[src/rtl/output_buffer.sv]
// Transmit-side scan buffer: captures a full block in one cycle, then serializes it
// as NUM_CHUNKS chunks over a valid/ready scan bus, chunk 0 (the LSBs) first.
module output_buffer #(
  parameter int CHUNK_W    = 136,
  parameter int NUM_CHUNKS = 8,
  parameter int IDX_W      = 3
) (
  input  logic                          scan_clk,
  input  logic                          rst,
  input  logic [CHUNK_W*NUM_CHUNKS-1:0] block,
  input  logic                          load,
  output logic                          load_ready,
  output logic [CHUNK_W-1:0]            scan_out,
  output logic                          scan_valid,
  input  logic                          scan_ready,
  output logic [IDX_W-1:0]              chunk_idx,
  output logic                          done
);

  localparam int              BLK_W    = CHUNK_W * NUM_CHUNKS;
  localparam logic [IDX_W-1:0] LAST_IDX = IDX_W'(NUM_CHUNKS - 1);

  // state  | meaning
  // S_IDLE | waiting for a load; shreg is all-zero after a completed block
  // S_SEND | presenting shreg[CHUNK_W-1:0] until all chunks are accepted
  typedef enum logic [0:0] {S_IDLE, S_SEND} state_t;

  state_t             r_state;
  logic [BLK_W-1:0]   r_shreg;
  logic [IDX_W-1:0]   r_count;
  logic               r_load_ready;
  logic               r_scan_valid;
  logic               r_done;

  always_ff @(posedge scan_clk or posedge rst) begin
    if (rst) begin
      r_state      <= S_IDLE;
      r_shreg      <= '0;
      r_count      <= '0;
      r_load_ready <= 1'b1;
      r_scan_valid <= 1'b0;
      r_done       <= 1'b0;
    end else begin
      r_done <= 1'b0;
      case (r_state)
        S_IDLE: begin
          if (load) begin
            r_shreg      <= block;
            r_count      <= '0;
            r_load_ready <= 1'b0;
            r_scan_valid <= 1'b1;
            r_state      <= S_SEND;
          end
        end
        S_SEND: begin
          if (scan_ready) begin
            // zero fill leaves the register clear once the last chunk goes out
            r_shreg <= {{CHUNK_W{1'b0}}, r_shreg[BLK_W-1:CHUNK_W]};
            if (r_count == LAST_IDX) begin
              r_count      <= '0;
              r_load_ready <= 1'b1;
              r_scan_valid <= 1'b0;
              r_done       <= 1'b1;
              r_state      <= S_IDLE;
            end else begin
              r_count <= r_count + IDX_W'(1);
            end
          end
        end
        default: begin
          r_state      <= S_IDLE;
          r_load_ready <= 1'b1;
          r_scan_valid <= 1'b0;
        end
      endcase
    end
  end

  assign load_ready = r_load_ready;
  assign scan_valid = r_scan_valid;
  assign scan_out   = r_shreg[CHUNK_W-1:0];
  assign chunk_idx  = r_count;
  assign done       = r_done;

endmodule
[config.mk]
export PLATFORM = ihp-sg13g2
export DESIGN_NAME = output_buffer
export DESIGN_NICKNAME = d
export VERILOG_FILES = /design/src/rtl/output_buffer.sv
export SDC_FILE = /design/constraint.sdc
export NUM_CORES = 2
export LEC_CHECK = 0
export BUFFER_PORTS_ARGS = -buffer_cell sg13g2_buf_2
export CAP_MARGIN = 20
export CORE_MARGIN = 24
export CORE_UTILIZATION = 51
export CTS_CLUSTER_DIAMETER = 80
export CTS_CLUSTER_SIZE = 6
export DETAILED_ROUTE_END_ITERATION = 16
export PLACE_DENSITY_LB_ADDON = 0.08
export SLEW_MARGIN = 10
export SYNTH_ARGS = -nofsm -noshare
export SYNTH_HDL_FRONTEND = slang
export SYNTH_SLANG_ARGS = --single-unit
export TNS_END_PERCENT = 10
[constraint.sdc]
create_clock -name scan_clk -period 23.1 [get_ports scan_clk]
set_input_delay 5.775 -clock scan_clk [delete_from_list [all_inputs] [get_ports scan_clk]]
set_output_delay 5.775 -clock scan_clk [all_outputs]
set_load 0.01 [all_outputs]
==> results.py <==
metrics = {
    "floorplanning": {
        "fp.coreArea_um2": 204000,
        "floorplan.initialDensity_pct": 51.6,
        "rows": 119,
        "fp.dieArea_um2": 253000,
        "die_x_um": 503,
        "taps": 0,
        "ios": 1234,
        "fp.dieH_um": 503,
    },
    "cts": {
        "cts_setup_buffers": 0,
        "cts_root_buf": "buf_16",
        "clk_latency_ps": 430,
        "numCtsBuffers": 232,
        "cts.path.max_buffers": 4,
        "cts.repair.resized": 0,
        "post_cts_hold_buffer_count": 0,
        "clock-sinks": 1095,
        "path_clk_slew_ps": 20,
        "cts_max_level": 5,
        "cts_tree": "done",
    },
    "power_and_ir_drop": {
        "power_leakage_nw": 6080,
        "p_total_mw": 7.79,
        "p_seq_share_pct": 51.2,
        "internal_power_mw": 5.78,
        "vdd_drop_max_mv": 0.915,
        "p_sw_share_pct": 25.7,
        "p_per_area_nw_per_um2": 64.4,
        "pwr-share-comb_pct": 20.8,
        "p_sw_mw": 2.00,
        "power_frac_clock_pct": 27.9,
    },
    "routing": {
        "routed_wl_um": 279000,
        "via_per_inst": 6.01,
        "num_vias": 46000,
        "dr.pass1.iters": 5,
        "drt_iter0_drc": 2738,
        "final_antenna_net_count": 0,
        "routedWlPerCell_um": 36.4,
        "route.detailed.drc": 0,
    },
    "timing": {
        "setup_viol": 0,
        "max_slew_margin_pct": 86.7,
        "slew_violations": 0,
        "holdWs_ps": 295,
        "post-route-period-util_pct": 34.6,
        "rsz0062_at_grt": "false",
        "period_needed_ps": 7990,
        "finalHoldViolCount": 0,
        "max_freq_mhz": 125,
        "fin_setup_tns_ps": 0,
        "tightest_slew_ps": 333,
        "fin_skew_ps": 9.02,
        "drv_fanout": 1,
    },
    "outcome": {
        "outcome": "finished, violations left",
        "violations": "max-fanout violations",
    },
    "synthesis": {
        "synth_cells": 5950,
        "synthSimpleGateAreaFrac_pct": 18.5,
        "yosys_warnings": 1,
        "synth_comb_area_leader": "simple AND/OR/NAND/NOR gates",
        "syn_area_per_cell_um2": 17.7,
        "synth_area_um2": 106000,
        "synth_compound_area_share_pct": 17.6,
        "muxShareOfSynthArea_pct": 0.0533,
        "yosysSeqAreaShare_pct": 50.8,
        "synthXorXnorAreaFrac_pct": 0.0413,
        "ys_seq_elements": 1095,
        "synth_fp_nets": 7042,
        "yosysUniqueCellTypes": 21,
    },
    "worst_setup_path": {
        "path_class": "in2reg",
        "crit_arrival_ps": 8280,
        "worst_setup_path_end_kind": "flip-flop",
        "cp-start-kind": "primary input",
        "required_ps": 23390,
        "path_max_fanout": 8,
    },
    "global_route": {
        "grtUsageTotal_pct": 13.7,
        "grt_antenna_before_repair": 2,
        "grt-ovfl-total": 0,
        "grt_pass1_wl_um": 385000,
        "first_global_vias": 49100,
        "grt_max_degree": 17,
    },
    "finish": {
        "drive_gt1_share_pct": 29.8,
        "num-nets-final": 8745,
        "synthToLayoutAreaGrowth_pct": 14.6,
        "final_util_pct": 59.1,
    },
    "worst_hold_path": {
        "hp-class": "reg2reg",
    },
    "placement": {
        "dpl.hpwl_um": 234000,
        "place_congestion": 0.612,
        "port_buffers": 1233,
    },
    "job": {
        "drv_cap": 0,
    },
}
## worst max-delay path, cell delays in order
cell,delay [ps]
buf_2,90
mux2_2,140
buf_1,200
buf_1,230
buf_1,220
buf_1,240
buf_1,170
buf_1,190
buf_1,210
buf_1,230
buf_1,220
buf_1,210
nor2_2,50
a21oi_1,70
## cells in the final DEF, fill, tap and decap left out
cell type,n
a21oi_1,1904
buf_2,1233
dfrbpq_1,1095
nor2b_1,955
buf_1,852
nor2_2,810
buf_16,241
nor2_1,144
inv_1,139
nand2_1,138
o21ai_1,137
nand2b_1,2
inv_2,2
a21o_1,2
xnor2_1,2
mux2_1,2
antennanp,1
nand3_1,1
and2_1,1
xor2_1,1
mux2_2,1
## synthesized netlist by cell type, drive strengths merged
library cell / number / share of area, %
a21oi: 1904 / 16
dfrbpq: 1095 / 51
nor2b: 955 / 8.2
nor2: 954 / 9.3
buf: 616 / 12
inv: 139 / 0.72
nand2: 138 / 0.95
o21ai: 137 / 1.2
mux2: 3 / 0.053
a21o: 2 / 0.024
nand2b: 2 / 0.017
xnor2: 2 / 0.028
and2: 1 / 0.0086
nand3: 1 / 0.0086
xor2: 1 / 0.014
## through the flow
| step | std cells | cell area (um^2) | setup slack, ps |
|---|---|---|---|
| 5_1_grt | 7663 | 121000 | 15030 |
| 3_3_place_gp | 7419 | 110000 | 14770 |
| 2_1_floorplan | 5950 | 106000 | 7930 |
| 3_5_place_dp | 7419 | 110000 | 14700 |
| 4_1_cts | 7662 | 121000 | 15220 |
| 6_report | 7663 | 121000 | 15110 |
## routing by layer
metal / GRT usage, % / vias up / wire length [um]
Metal5: 0.174 / - / 1070
Metal4: 0.359 / 28 / 8510
Metal3: 25.7 / 814 / 143000
Metal2: 28.6 / 21300 / 126000
Metal1: - / 23900 / -
## layout make-up
cell class	count	area, um^2
fillers	11000	83500
clock inverters	2	12.7
diodes	1	5.44
flip-flops and latches	1095	53600
repair buffers	2085	17400
clock buffers	241	10900
multi-input cells	4100	38200
inverters	139	758
## registers in the layout, indices dropped and copies added, names as in the netlist
signal and cells:
chunk_idx 3, done 1, load_ready 1, r_shreg 1088, r_state 1, scan_valid 1
## worst paths after layout
check	from	endpoint	slack (ps)	cells after the start
min	r_shreg[51]$_DFFE_PP0P_	r_shreg[51]$_DFFE_PP0P_	290	2
min in group asynchronous	rst	r_shreg[737]$_DFFE_PP0P_	5630	2
max in group asynchronous	rst	r_shreg[130]$_DFFE_PP0P_	15200	11
min reg2reg	r_shreg[51]$_DFFE_PP0P_	r_shreg[51]$_DFFE_PP0P_	290	2
max reg2reg	r_state$_DFF_PP0_	r_shreg[34]$_DFFE_PP0P_	20280	13
max	load	r_shreg[34]$_DFFE_PP0P_	15110	14
## cells by family after synthesis
logic type	after synthesis
flops	1095
buf+inv	755
compound gates	2043
mux	3
simple gates	2051
xor+xnor	3
## power by group through the flow
stage	clock network, mW	logic [mW]	registers [mW]
detailed placement	0	1.61	4.00
floorplan	0	1.42	3.95
global placement	0	1.59	4.00
CTS	2.18	1.63	3.99
global route	2.25	1.83	4.05
finish	2.18	1.62	3.99
No activity file was read; power rests on OpenSTA's default activity.
